[src/rtl/serial_defs_pkg.sv]
// Shared definitions for the serial link: receiver state encoding and bit-timing helpers.
// The transmitter and benches reuse the divisor functions so all sides agree on N and H.
package serial_defs_pkg;

  typedef enum logic [2:0] {
    StIdle,
    StStart,
    StData,
    StStop,
    StBreak
  } rx_state_e;

  // Clock cycles per bit (N).
  function automatic int unsigned baud_div(input int unsigned clk_hz, input int unsigned baud);
    return clk_hz / baud;
  endfunction

  // Half-bit offset (H) used to land the first sample mid start bit.
  function automatic int unsigned half_div(input int unsigned clk_hz, input int unsigned baud);
    return baud_div(clk_hz, baud) / 2;
  endfunction

endpackage

[src/rtl/input_sync.sv]
// Two-flop synchroniser for asynchronous inputs, with a configurable reset level.
module input_sync #(
  parameter int unsigned Width    = 1,
  parameter logic        ResetVal = 1'b1
) (
  input  logic             clk,
  input  logic             reset,
  input  logic [Width-1:0] d,
  output logic [Width-1:0] q
);

  logic [Width-1:0] meta_q;

  always_ff @(posedge clk or negedge reset) begin
    if (!reset) begin
      meta_q <= {Width{ResetVal}};
      q      <= {Width{ResetVal}};
    end else begin
      meta_q <= d;
      q      <= meta_q;
    end
  end

endmodule

[src/rtl/serial_rx.sv]
// 8N1 serial receiver: mid-bit sampling FSM feeding a one-entry valid/ready holding register.
// Delivery, frame_err and overrun all appear one edge after the stop-bit sample.
module serial_rx
  import serial_defs_pkg::*;
#(
  parameter int unsigned CLK_FREQUENCY = 50_000_000,
  parameter int unsigned BAUD          = 115_200,
  parameter int unsigned DBUS_WIDTH    = 8
) (
  input  logic                  clk,
  input  logic                  reset,
  input  logic                  rxd,
  output logic [DBUS_WIDTH-1:0] rx_data,
  output logic                  rx_valid,
  input  logic                  rx_ready,
  output logic                  frame_err,
  output logic                  overrun,
  output logic                  busy
);

  localparam int unsigned N    = baud_div(CLK_FREQUENCY, BAUD);
  localparam int unsigned H    = half_div(CLK_FREQUENCY, BAUD);
  localparam int unsigned CntW = $clog2(N);
  localparam int unsigned IdxW = (DBUS_WIDTH > 1) ? $clog2(DBUS_WIDTH) : 1;

  localparam logic [CntW-1:0] BitReload  = CntW'(N - 1);
  localparam logic [CntW-1:0] HalfReload = CntW'(H - 1);
  localparam logic [IdxW-1:0] LastIdx    = IdxW'(DBUS_WIDTH - 1);

  logic rxs;

  input_sync #(
    .Width    (1),
    .ResetVal (1'b1)
  ) u_input_sync (
    .clk   (clk),
    .reset (reset),
    .d     (rxd),
    .q     (rxs)
  );

  rx_state_e             state_q;
  logic [CntW-1:0]       cnt_q;
  logic [IdxW-1:0]       idx_q;
  logic [DBUS_WIDTH-1:0] shift_q;
  logic                  stop_ok_q;
  logic                  stop_bad_q;

  always_ff @(posedge clk or negedge reset) begin
    if (!reset) begin
      state_q    <= StIdle;
      cnt_q      <= '0;
      idx_q      <= '0;
      shift_q    <= '0;
      stop_ok_q  <= 1'b0;
      stop_bad_q <= 1'b0;
      busy       <= 1'b0;
    end else begin
      stop_ok_q  <= 1'b0;
      stop_bad_q <= 1'b0;
      busy       <= (state_q != StIdle);
      unique case (state_q)
        StIdle: begin
          if (!rxs) begin
            cnt_q   <= HalfReload;
            state_q <= StStart;
          end
        end
        StStart: begin
          if (cnt_q != '0) begin
            cnt_q <= cnt_q - 1'b1;
          end else if (rxs) begin
            state_q <= StIdle;
          end else begin
            cnt_q   <= BitReload;
            idx_q   <= '0;
            state_q <= StData;
          end
        end
        StData: begin
          if (cnt_q != '0) begin
            cnt_q <= cnt_q - 1'b1;
          end else begin
            shift_q[idx_q] <= rxs;
            cnt_q          <= BitReload;
            if (idx_q == LastIdx) begin
              state_q <= StStop;
            end else begin
              idx_q <= idx_q + 1'b1;
            end
          end
        end
        StStop: begin
          if (cnt_q != '0) begin
            cnt_q <= cnt_q - 1'b1;
          end else if (rxs) begin
            stop_ok_q <= 1'b1;
            state_q   <= StIdle;
          end else begin
            stop_bad_q <= 1'b1;
            state_q    <= StBreak;
          end
        end
        StBreak: begin
          // Hold off until the line recovers so a stuck-low line cannot spawn frames.
          if (rxs) begin
            state_q <= StIdle;
          end
        end
        default: state_q <= StIdle;
      endcase
    end
  end

  always_ff @(posedge clk or negedge reset) begin
    if (!reset) begin
      rx_data   <= '0;
      rx_valid  <= 1'b0;
      frame_err <= 1'b0;
      overrun   <= 1'b0;
    end else begin
      frame_err <= stop_bad_q;
      overrun   <= 1'b0;
      if (stop_ok_q) begin
        // A handshake on the delivery cycle frees the slot for the new byte.
        if (!rx_valid || rx_ready) begin
          rx_data  <= shift_q;
          rx_valid <= 1'b1;
        end else begin
          overrun <= 1'b1;
        end
      end else if (rx_valid && rx_ready) begin
        rx_valid <= 1'b0;
      end
    end
  end

endmodule

[config.mk]
export PLATFORM = asap7
export DESIGN_NAME = serial_rx
export DESIGN_NICKNAME = d
export VERILOG_FILES = /design/src/rtl/serial_defs_pkg.sv /design/src/rtl/input_sync.sv /design/src/rtl/serial_rx.sv
export SDC_FILE = /design/constraint.sdc
export NUM_CORES = 1
export LEC_CHECK = 0
export BUFFER_PORTS_ARGS = -buffer_cell BUFx4_ASAP7_75t_R
export CORE_MARGIN = 2.5
export CORE_UTILIZATION = 50
export CORNER = BC
export CTS_BUF_LIST = BUFx2_ASAP7_75t_R BUFx4_ASAP7_75t_R BUFx8_ASAP7_75t_R
export DETAILED_ROUTE_END_ITERATION = 10
export PLACE_DENSITY_LB_ADDON = 0.12
export SYNTH_ARGS = -nofsm -noshare
export SYNTH_HDL_FRONTEND = slang
export SYNTH_SLANG_ARGS = --single-unit
[constraint.sdc]
# times in ps, capacitances in fF
create_clock -name clk -period 605 [get_ports clk]
set_clock_uncertainty 10 [all_clocks]
set_input_delay 60.5 -clock clk [delete_from_list [all_inputs] [get_ports clk]]
set_output_delay 60.5 -clock clk [all_outputs]
set_load 1 [all_outputs]
# Word level (Yosys, flattened, before mapping)
# Index checks and enable logic that the tools add are counted.
word_totals:
  ram_bits: 0
  input_bits: 4
  elab_cells: 84
  latch_bits: 0
  rom_bits: 0
  register_bits: 39
  memories: 0
op_classes:
  div: 0
  add_sub_neg: 2
  bitwise_logic: 1
  n_mul: 0
  mux: 34
  n_shift: 0
  n_reduce_logical: 16
  n_lt_le_gt_ge: 2
  n_eq_ne: 16
op_table:
  columns: ["op", "n"]
  rows:
  - ["2-to-1 mux 9 bit", 5]
  - ["one-hot mux 9 bit (4 select lines)", 1]
  - ["2-to-1 mux 3 bit", 11]
  - ["inequality test 2 bit, second input constant", 8]
  - ["one-hot mux 3 bit (5 select lines)", 1]
  - ["2-to-1 mux 1 bit", 12]
  - ["nonzero test 9 bit", 1]
  - ["subtractor 9 x 1 -> 9 bit, second input constant", 1]
  - ["bitwise mux 8 bit", 1]
  - ["== test 3 x 2 -> 1 bit, second input constant", 2]
  - ["== test 3 bit, second input constant", 2]
  - ["one-hot mux 3 bit (2 select lines)", 1]
  - ["AND reduction 2 bit", 3]
  - ["AND reduction 6 bit", 1]
  - ["AND reduction 5 bit", 1]
  - ["< comparator 3 x 4 -> 1 bit, second input constant", 1]
  - ["inequality test 2 x 1 -> 1 bit, second input constant", 2]
  - ["AND reduction 4 bit", 1]
  - ["nonzero test 2 bit", 2]
  - ["nonzero test 4 bit", 1]
  - ["adder 3 x 1 -> 3 bit, second input constant", 1]
  - ["demux 1 bit (select 3 bit)", 1]
  - ["== test 3 x 1 -> 1 bit, second input constant", 1]
  - ["greater-or-equal comparator 3 x 1 -> 1 bit, second input constant", 1]
  - ["8 further kinds", 9]

# Logic depth before layout (Yosys ltp)
# Gate-level depths: netlist of the first run.
depth:
  depth_word: 5
  ltp_mapped: 6
  ltp_nobuf: 4

# Cells and area by module
# From an unflattened synthesis of the first run, not the netlist that was laid out.
hier_totals:
  hier_cells: 208
  area_unflattened_um2: 31.230
modules_own_cells:
  columns: ["module", "instances", "cells_each", "area_per_inst_um2"]
  rows:
  - ["serial_rx", 1, 203, 30.283]
  - ["input_sync", 1, 5, 0.948]

# Least setup slack after synthesis of the first run
# Ideal clock, no wire load.
synth_path:
  path_type: "reg2reg"
  start: "register cnt_q[6]"
  end: "register cnt_q[1]"
  slack_ps: 404.4
  setup_time_ps: 14.8
  required_ps: 580.2
  period_less_slack_ps: 200.6
  path_stages_with_launch: 5
  t_arrival_ps: 175.8
  n_path_buf: 0
  path_cell_list: "DFFASRHQNx1 > AND4x2 > AND5x2 > OR2x2 > AO221x2"
synth_between:
  elab_chain_len: 3
  elab_cells_between_ends: 7
  cone_classes: "eq/ne: 2; mux: 3; reduce/logical: 2"
synth_lines:
  columns: ["item", "line_no", "rtl"]
  rows:
  - ["from (decl)", "serial_rx.sv:43", "logic [CntW-1:0] cnt_q;"]
  - ["from (signal assigned)", "serial_rx.sv:65", "cnt_q <= HalfReload;"]
  - ["from (signal assigned)", "serial_rx.sv:71", "cnt_q <= cnt_q - 1'b1;"]
  - ["from (signal assigned)", "serial_rx.sv:75", "cnt_q <= BitReload;"]
  - ["nonzero test 9 bit (*)", "serial_rx.sv:70, serial_rx.sv:81, serial_rx.sv:94", null]
  - ["inequality test 3 bit (no line) (tied with other cells)", null, null]
  - ["AND reduction 4 bit (no line) / one-hot mux 9 bit (4 select lines) (equally long branches)", null, null]
# Every way passes the cells marked *; elsewhere a longest branch is shown, timed or not.
# A chain may end at the register's enable or synchronous reset.

# Final worst setup path of the first run
layout_path:
  start: "register cnt_q[2]"
  end: "register cnt_q[1]"
# The elaborated chain is that of the path after synthesis.

==> flow_metrics.tcl, run 1 <==
set metrics [dict create \
    status "finished, final reports clean" \
    diodes 0 \
    ys_seq_elements 39 \
    firstDrtPassIters 4 \
    worstPathArrival_ps 251 \
    maxSlewViolCount 0 \
    die-height_um 12.99 \
    cts_resized 0 \
    final-seq-area_sq_um 14.78 \
    synth_flop_cell "DFFASRHQNx1" \
    endpoint_kind "flop" \
    synth_seq_area_share_pct 46.26 \
    final_cell_mix "39 x DFFASRHQNx1, 39 x TIEHIx1, 34 x INVx1, 15 x OA21x2, 15 x BUFx4" \
    synthTopCellsByArea "DFFASRHQNx1 46%, OA21x2 4.8%, INVx1 4.7%" \
    max_slew_margin_pct 73.45 \
    synth_top_cell_by_area "DFFASRHQNx1" \
    holdWs_ps 11.98 \
    gp_congestion 0.5303 \
    cts_sinks 39 \
    clock-root-buffer "BUFx2" \
    h-tree-depth 2 \
    hold_viol 0 \
    ant_nets 0 \
    cts.clk_slew.worst_paths_ps 29 \
    syn-cell-area_sq_um 31.96 \
    cts_buffer_depth 2 \
    first_global_vias 1827 \
    synth_warnings 1 \
    cp_max_fo 13 \
    rows 28 \
    synth_cells 211 \
    finalPower_mw 0.1230 \
    track_usage_pct 3.883 \
    drive_gt1_share_pct 25.57 \
    tightest_slew_ps 84.96 \
    dr_total_vias 2087 \
    clock_latency_ps 40 \
    dieArea_sq_um 168.8 \
    netlist.area_leader.share_pct 46.26 \
    start_kind "flop" \
    die_width_um 12.99 \
    grt_setup_unrepaired "false" \
    setup.worst_path.class "reg -> reg" \
    postCtsSetupRepairBufs 0 \
    fin_setup_tns_ps 0 \
    setup_viol 0 \
    synthArstFlopShare_pct 100.0 \
    grt_overflow_total 0 \
    ys_types 39 \
    synth_area_per_cell_sq_um 0.1515 \
    ir_drop_mv 0.8382 \
    grt_pass1_wl_um 867 \
    wl_per_cell_um 1.632 \
    multi_input_area_sq_um 14.70 \
    route.detailed.drc 0 \
    cts_tree "done" \
    dp_hpwl_um 383.1 \
    start_util_pct 53.26 \
    final.min_clock_period_ps 230.6 \
    cap_viol_max_count 0 \
    grt_max_degree 40 \
    drt_iter0_drc 25 \
    fillers 339 \
    hp-class "in -> reg" \
    cp.required_ps 625 \
    area_growth_pct 14.01 \
    cts_buffers 5 \
    fin_nets 265 \
    p_leak_nw 17.23 \
    viasPerCell 6.563 \
    drt_wl_total_um 519 \
    fmax_ghz 4.336 \
    cellPowerDensity_nw_per_um2 3376 \
    io_buffers 15 \
    cts.hold.buffers_added 0 \
    boundaryPins 16 \
    fin_crit_sh_pct 38.12 \
    core-area_sq_um 60.01 \
]
==> per-stage QoR <==
stage | utilization (%) | setup WS, ps | instances | cell area [sq um]
6_report | 60.71 | 374.4 | 318 | 36.44
5_1_grt | 60.71 | 369.9 | 318 | 36.44
4_1_cts | 60.71 | 376.9 | 318 | 36.44
3_5_place_dp | 59.72 | 379.8 | 310 | 35.84
3_3_place_gp | 59.72 | 381.0 | 310 | 35.84
2_1_floorplan | - | 404.4 | 249 | 33.62
==> sequential cells by signal, indices dropped and copies added, names as in the netlist <==
register and flops:
u_input_sync.meta_q 1, state_q 3, busy 1, stop_bad_q 1, rx_data 8, frame_err 1
rx_valid 1, overrun 1, cnt_q 9, u_input_sync.q 1, idx_q 3, shift_q 8
stop_ok_q 1
==> critical path, stage by stage, from the launching register on <==
cell and delay (ps):
DFFASRHQNx1 62, AND5x2 53, AND5x2 44, OR2x2 22, AO221x2 24
==> where the power goes <==
part / internal (mW) / total (mW) / switching [mW]
Combinational: 0.00378 / 0.00996 / 0.00617
Sequential: 0.0635 / 0.0643 / 0.000835
Clock: 0.0142 / 0.0487 / 0.0345
==> kinds of logic (layout without fill, tap and decap cells) <==
logic type | count (synthesis) | count (layout) | share of synthesized area [%]
XOR/XNOR | 1 | 1 | 0.5018
AND/OR/NAND/NOR | 74 | 74 | 25.41
other | 1 | 39 | 0.1369
AO/OA/AOI/OAI | 52 | 52 | 20.07
buffers and inverters | 44 | 57 | 7.619
flip-flops | 39 | 39 | 46.26
==> worst paths after layout <==
path | from | endpoint | slack [ps] | depth (start not counted)
setup / recovery | cnt_q[2] | cnt_q[1] | 374 | 4
min in group asynchronous | reset | frame_err | 19 | 1
max in group asynchronous | reset | u_input_sync.meta_q | 528 | 1
hold reg to reg | u_input_sync.meta_q | u_input_sync.q | 19 | 1
hold / removal | rxd | u_input_sync.meta_q | 12 | 1
setup reg to reg | cnt_q[2] | cnt_q[1] | 374 | 4
==> final cells by class <==
type	count	area share [%]
Inverter	34	4.082
Timing Repair Buffer	15	4.202
Clock buffer	5	1.000
Sequential cell	39	40.58
Tie cell	39	4.682
Clock inverter	3	0.6403
Multi-Input combinational cell	127	40.34
Tap cell	56	4.482
==> synth_stat cells (3+ instances only) <==
library cell	n
AOI21x1	8
OR5x1	6
NOR2x1	7
DFFASRHQNx1	39
OA211x2	3
AOI211x1	4
AND5x1	7
AND3x1	5
AND2x2	9
AOI22x1	3
OR4x1	3
BUFx2	5
NAND3x1	3
AO32x1	3
AO21x1	4
OR3x1	8
OA21x2	15
OR2x2	3
NAND2x1	12
AND5x2	3
OAI21x1	4
INVx1	34
==> layer usage <==
| layer | wire, um | GRT usage, % | vias up |
|---|---|---|---|
| M7 | 0 | 0 | - |
| M3 | 249 | 7.067 | 118 |
| M5 | 8 | 1.020 | 0 |
| M2 | 209 | 9.701 | 1152 |
| M4 | 52 | 1.120 | 11 |
| M6 | 0 | 0 | 0 |
| M1 | - | - | 806 |
(Power assumes the default switching activity.)
==> run 2: changes to the inputs <==
==> constraint.sdc (replaced) <==
# times in ps, capacitances in fF
create_clock -name clk -period 190 [get_ports clk]
set_clock_uncertainty 10 [all_clocks]
set_input_delay 19 -clock clk [delete_from_list [all_inputs] [get_ports clk]]
set_output_delay 19 -clock clk [all_outputs]
set_load 1 [all_outputs]
==> run 2 against run 1 <==
Largest power group unchanged; die area unchanged; non-clock buffer count up 37; count of clock-buffer cells in the layout unchanged; sequential share of layout area down 3.9 points; first-iteration DRC count up 12%.
==> flow_metrics.tcl, run 2 (synthesized netlist as in run 1, its figures left out) <==
set metrics [dict create \
    status "finished, final reports clean" \
    pre_cts_slack_ps 5.451 \
    area_growth_pct 26.19 \
    final_cell_mix "39 x DFFASRHQNx1, 39 x TIEHIx1, 33 x INVx1, 22 x BUFx3, 16 x BUFx2" \
    drt_iter0_drc 28 \
    setup.worst_path.class "reg -> reg" \
    viasPerCell 6.248 \
    cts_buffer_depth 2 \
    clock_latency_ps 40 \
    h-tree-depth 2 \
    ant_nets 0 \
    start_kind "flop" \
    fin_crit_sh_pct 97.94 \
    firstDrtPassIters 3 \
    grt_max_degree 38 \
    reg_top3 "cnt_q x9, rx_data x8, shift_q x8" \
    worstReg2RegEnd "state_q[2]" \
    min_from "rxd" \
    path_buf_inv 1 \
    rrSetupSlack_ps 4 \
    p_leak_nw 21.94 \
    diodes 0 \
    first_global_vias 1982 \
    track_usage_pct 4.254 \
    dr_total_vias 2218 \
    cts.clk_slew.worst_paths_ps 27 \
    final-seq-area_sq_um 14.78 \
    io_buffers 15 \
    path_common_cell "AND5x2" \
    fin_area_sq_um 40.33 \
    final_util_pct 67.20 \
    grt_pass1_wl_um 943 \
    finalPower_mw 0.3958 \
    wl_per_cell_um 1.603 \
    r2r-start "cnt_q[3]" \
    regMostFlops "cnt_q" \
    holdPathEnd "u_input_sync.meta_q" \
    fmax_ghz 5.374 \
    start_util_pct 53.26 \
    min_path_cells 4 \
    hold_viol 0 \
    rows 28 \
    boundaryPins 16 \
    max_slew_margin_pct 63.74 \
    cp.required_ps 207 \
    cellPowerDensity_nw_per_um2 9815 \
    fin_nets 302 \
    crit_family "simple AND/OR/NAND/NOR gates" \
    largest_reg_flops 9 \
    final.min_clock_period_ps 186.1 \
    grt_overflow_total 0 \
    place_area_sq_um 38.17 \
    hp-class "in -> reg" \
    die-height_um 12.99 \
    die_width_um 12.99 \
    cts_buffers 5 \
    cp_max_fo 7 \
    grt_setup_unrepaired "false" \
    ir_drop_mv 3.563 \
    crit_chain "AND5x2 -> BUFx4f -> AND2x4 -> AND5x2 -> OA21x2" \
    gp_congestion 0.5487 \
    cts_sinks 39 \
    r2r_cells 5 \
    worstPathArrival_ps 204 \
    tightest_slew_ps 116.0 \
    endpoint_kind "flop" \
    crit_cells 5 \
    cts_tree "done" \
    dieArea_sq_um 168.8 \
    drive_gt1_share_pct 36.79 \
    fillers 306 \
    cap_viol_max_count 0 \
    multi_input_area_sq_um 15.29 \
    maxSlewViolCount 0 \
    core-area_sq_um 60.01 \
    critPathSlowestCell "DFFASRHQNx1" \
    setup_viol 0 \
    clock-root-buffer "BUFx2" \
    slowest_delay_ps 48 \
    dp_hpwl_um 421 \
    route.detailed.drc 0 \
    finalWorstSetupSlack_ps 3.917 \
    drt_wl_total_um 569 \
]
==> run 2: timing repair <==
action                                  CTS  global route
hold endpoints to repair                 42             1
resized for setup                         0             7
endpoints found under the setup margin    0            10
setup buffers                             0             4
hold buffers                             10             1
==> run 2: worst min-delay path, stage by stage <==
cell and delay (ps):
BUFx2 10, BUFx2 12, BUFx4 17, BUFx2 13
==> run 2: worst max path at each step <==
stage	slack (ps)	from	to
after CTS	0.9	cnt_q[1]	shift_q[2]
after global placement	5	cnt_q[1]	shift_q[5]
after floorplan	-6	cnt_q[0]	cnt_q[1]
final	4	cnt_q[3]	state_q[2]
after detailed placement	5	cnt_q[3]	shift_q[2]
after global routing	0.5	state_q[1]	cnt_q[5]
==> run 2: area by class of cell <==
type / count / area share, %
clock buffers: 5 / 0.9038
clock inverters: 3 / 0.5785
inverters: 34 / 3.724
multi-input cells: 127 / 37.92
flip-flops and latches: 39 / 36.66
well taps: 56 / 4.049
tie cells: 39 / 4.230
repair buffers: 52 / 11.93
==> run 2: report_power, final <==
group,internal (mW),switching (mW),total (mW)
Clock,0.0446,0.109,0.153
Sequential,0.202,0.00136,0.204
Combinational,0.0163,0.0227,0.0390
Total,0.263,0.133,0.396
==> run 2: per-stage QoR <==
step                      hold WS [ps]  std cells  setup TNS [ps]
after floorplan                 -16.79        249          -17.74
after global placement           15.32        332               0
after detailed placement         15.33        332               0
after CTS                       0.2259        350               0
after global routing             5.432        355               0
final                            7.358        355               0
==> run 2: routing by layer <==
layer  global-route usage [%]  vias to the layer above  wire, um
M7                          0                        -         0
M1                          -                      879         -
M5                     0.8983                        0         7
M2                      10.18                     1200       218
M3                      8.239                      128       281
M6                          0                        0         0
M4                      1.287                       11        61
==> run 3: changes to the inputs <==
--- a/config.mk
+++ b/config.mk
@@ -6,6 +6,7 @@
 export NUM_CORES = 1
 export LEC_CHECK = 0
 export BUFFER_PORTS_ARGS = -buffer_cell BUFx4_ASAP7_75t_R
+export CORE_ASPECT_RATIO = 0.8
 export CORE_MARGIN = 2.5
 export CORE_UTILIZATION = 50
 export CORNER = BC
==> run 3 against run 2 <==
The flow now finishes with violations (setup timing); sequential cell count did not move; count of clock-buffer cells in the layout rose by 1; register-to-register slack got worse by 6 ps; critical path depth fell by 1; largest cell class unchanged.
==> flow_metrics.tcl, run 3 (synthesized netlist as in run 1, its figures left out) <==
set metrics [dict create \
    status "finished with violations" \
    violations "setup timing" \
    cap_viol_max_count 0 \
    first_global_vias 2020 \
    cp_max_fo 6 \
    core-area_sq_um 59.78 \
    clock_latency_ps 39 \
    cts_buffers 5 \
    path_buf_inv 1 \
    place_area_sq_um 37.82 \
    firstDrtPassIters 2 \
    final.min_clock_period_ps 192.0 \
    setup_viol 1 \
    dieArea_sq_um 169.3 \
    setup.worst_path.class "reg -> reg" \
    route.detailed.drc 0 \
    fillers 316 \
    grt_pass1_wl_um 956 \
    start_kind "flop" \
    clock-root-buffer "BUFx2" \
    h-tree-depth 2 \
    cts.clk_slew.worst_paths_ps 26 \
    cts_tree "done" \
    fin_crit_sh_pct 101.0 \
    dr_total_vias 2237 \
    die_width_um 13.94 \
    grt_overflow_total 0 \
    diodes 0 \
    worstPathArrival_ps 208 \
    max_slew_margin_pct 60.49 \
    p_leak_nw 20.95 \
    grt_setup_unrepaired "true" \
    largest_reg_flops 9 \
    multi_input_area_sq_um 15.18 \
    drt_iter0_drc 56 \
    cts_sinks 39 \
    fin_nets 298 \
    area_growth_pct 23.63 \
    drt_wl_total_um 565 \
    cellPowerDensity_nw_per_um2 9960 \
    pre_cts_slack_ps -6.085 \
    endpoint_kind "flop" \
    crit_chain "INVx1 -> AND5x2 -> OR2x2 -> AO221x2" \
    hp-class "in -> reg" \
    rows 25 \
    slowest_delay_ps 62 \
    gp_congestion 0.5423 \
    tightest_slew_ps 126.4 \
    ant_nets 0 \
    hold_viol 0 \
    critPathSlowestCell "DFFASRHQNx1" \
    maxSlewViolCount 0 \
    finalWorstSetupSlack_ps -1.973 \
    holdWs_ps 8.298 \
    reg_top3 "cnt_q x9, rx_data x8, shift_q x8" \
    wl_per_cell_um 1.638 \
    regMostFlops "cnt_q" \
    dp_hpwl_um 428.8 \
    final-seq-area_sq_um 14.78 \
    cts_buffer_depth 2 \
    final_cell_mix "39 x DFFASRHQNx1, 39 x TIEHIx1, 34 x INVx1, 21 x BUFx3, 17 x BUFx2" \
    crit_family "flip-flops" \
    fmax_ghz 5.209 \
    die-height_um 12.15 \
    track_usage_pct 4.221 \
    drive_gt1_share_pct 34.92 \
    cp.required_ps 206 \
    boundaryPins 16 \
    grt_max_degree 38 \
    ir_drop_mv 2.701 \
    viasPerCell 6.484 \
    io_buffers 15 \
    fin_area_sq_um 39.51 \
    start_util_pct 53.46 \
]
-- run 3: area by class of cell --
type,count,share of cell area [%]
flip-flops and latches,39,37.42
clock inverters,2,0.3690
repair buffers,48,10.92
multi-input cells,127,38.41
tie cells,39,4.317
well taps,50,3.690
inverters,34,3.764
clock buffers,6,1.107
-- run 3: worst paths after layout --
check / start / end / slack, ps / cells past startpoint
min in group asynchronous: reset / u_input_sync.q / 12 / 5
min reg2reg: u_input_sync.meta_q / u_input_sync.q / 22 / 1
max: state_q[0] / cnt_q[1] / -2 / 4
max in group asynchronous: reset / cnt_q[2] / 101 / 5
min: rxd / u_input_sync.meta_q / 8 / 4
max reg2reg: state_q[0] / cnt_q[1] / -2 / 4
-- run 3: per-layer routing --
layer / track usage, % / routed length, um
M2: 10.88 / 255
M3: 7.324 / 250
M4: 1.370 / 47
M5: 0.9986 / 11
M6: 0 / 0
M7: 0 / 0
-- run 3: worst register-to-register path: stages (launching register included) --
cell and delay [ps]:
DFFASRHQNx1 62, INVx1 23, AND5x2 38, OR2x2 21
AO221x2 25
-- run 3: power breakdown --
part           switching, mW  internal, mW  total [mW]  leakage, nW
clock network          0.103        0.0481       0.151        0.359
registers            0.00134         0.202       0.204         4.24
logic                 0.0227        0.0162      0.0389         16.4
total                  0.127         0.267       0.394         20.9
-- run 3: metrics by stage --
step                TNS, ps  std cells  utilization, %  power (mW)
floorplan            -17.74        249               -      0.2278
global placement     -28.94        324           63.27      0.2437
detailed placement   -49.63        324           63.27      0.2439
CTS                  -1.110        343           65.61      0.3968
global route         -10.14        345           66.10      0.4093
finish               -1.973        345           66.10      0.3935
-- run 3: timing repair --
action / 4_1_cts / 5_1_grt
setup endpoints to repair: 17 / 8
hold buffers: 10 / 1
endpoints found under the hold margin: 42 / 1
gates resized for setup: 0 / 1
setup buffers: 1 / 1
gates cloned: 0 / 0
pin swaps: 1 / 1
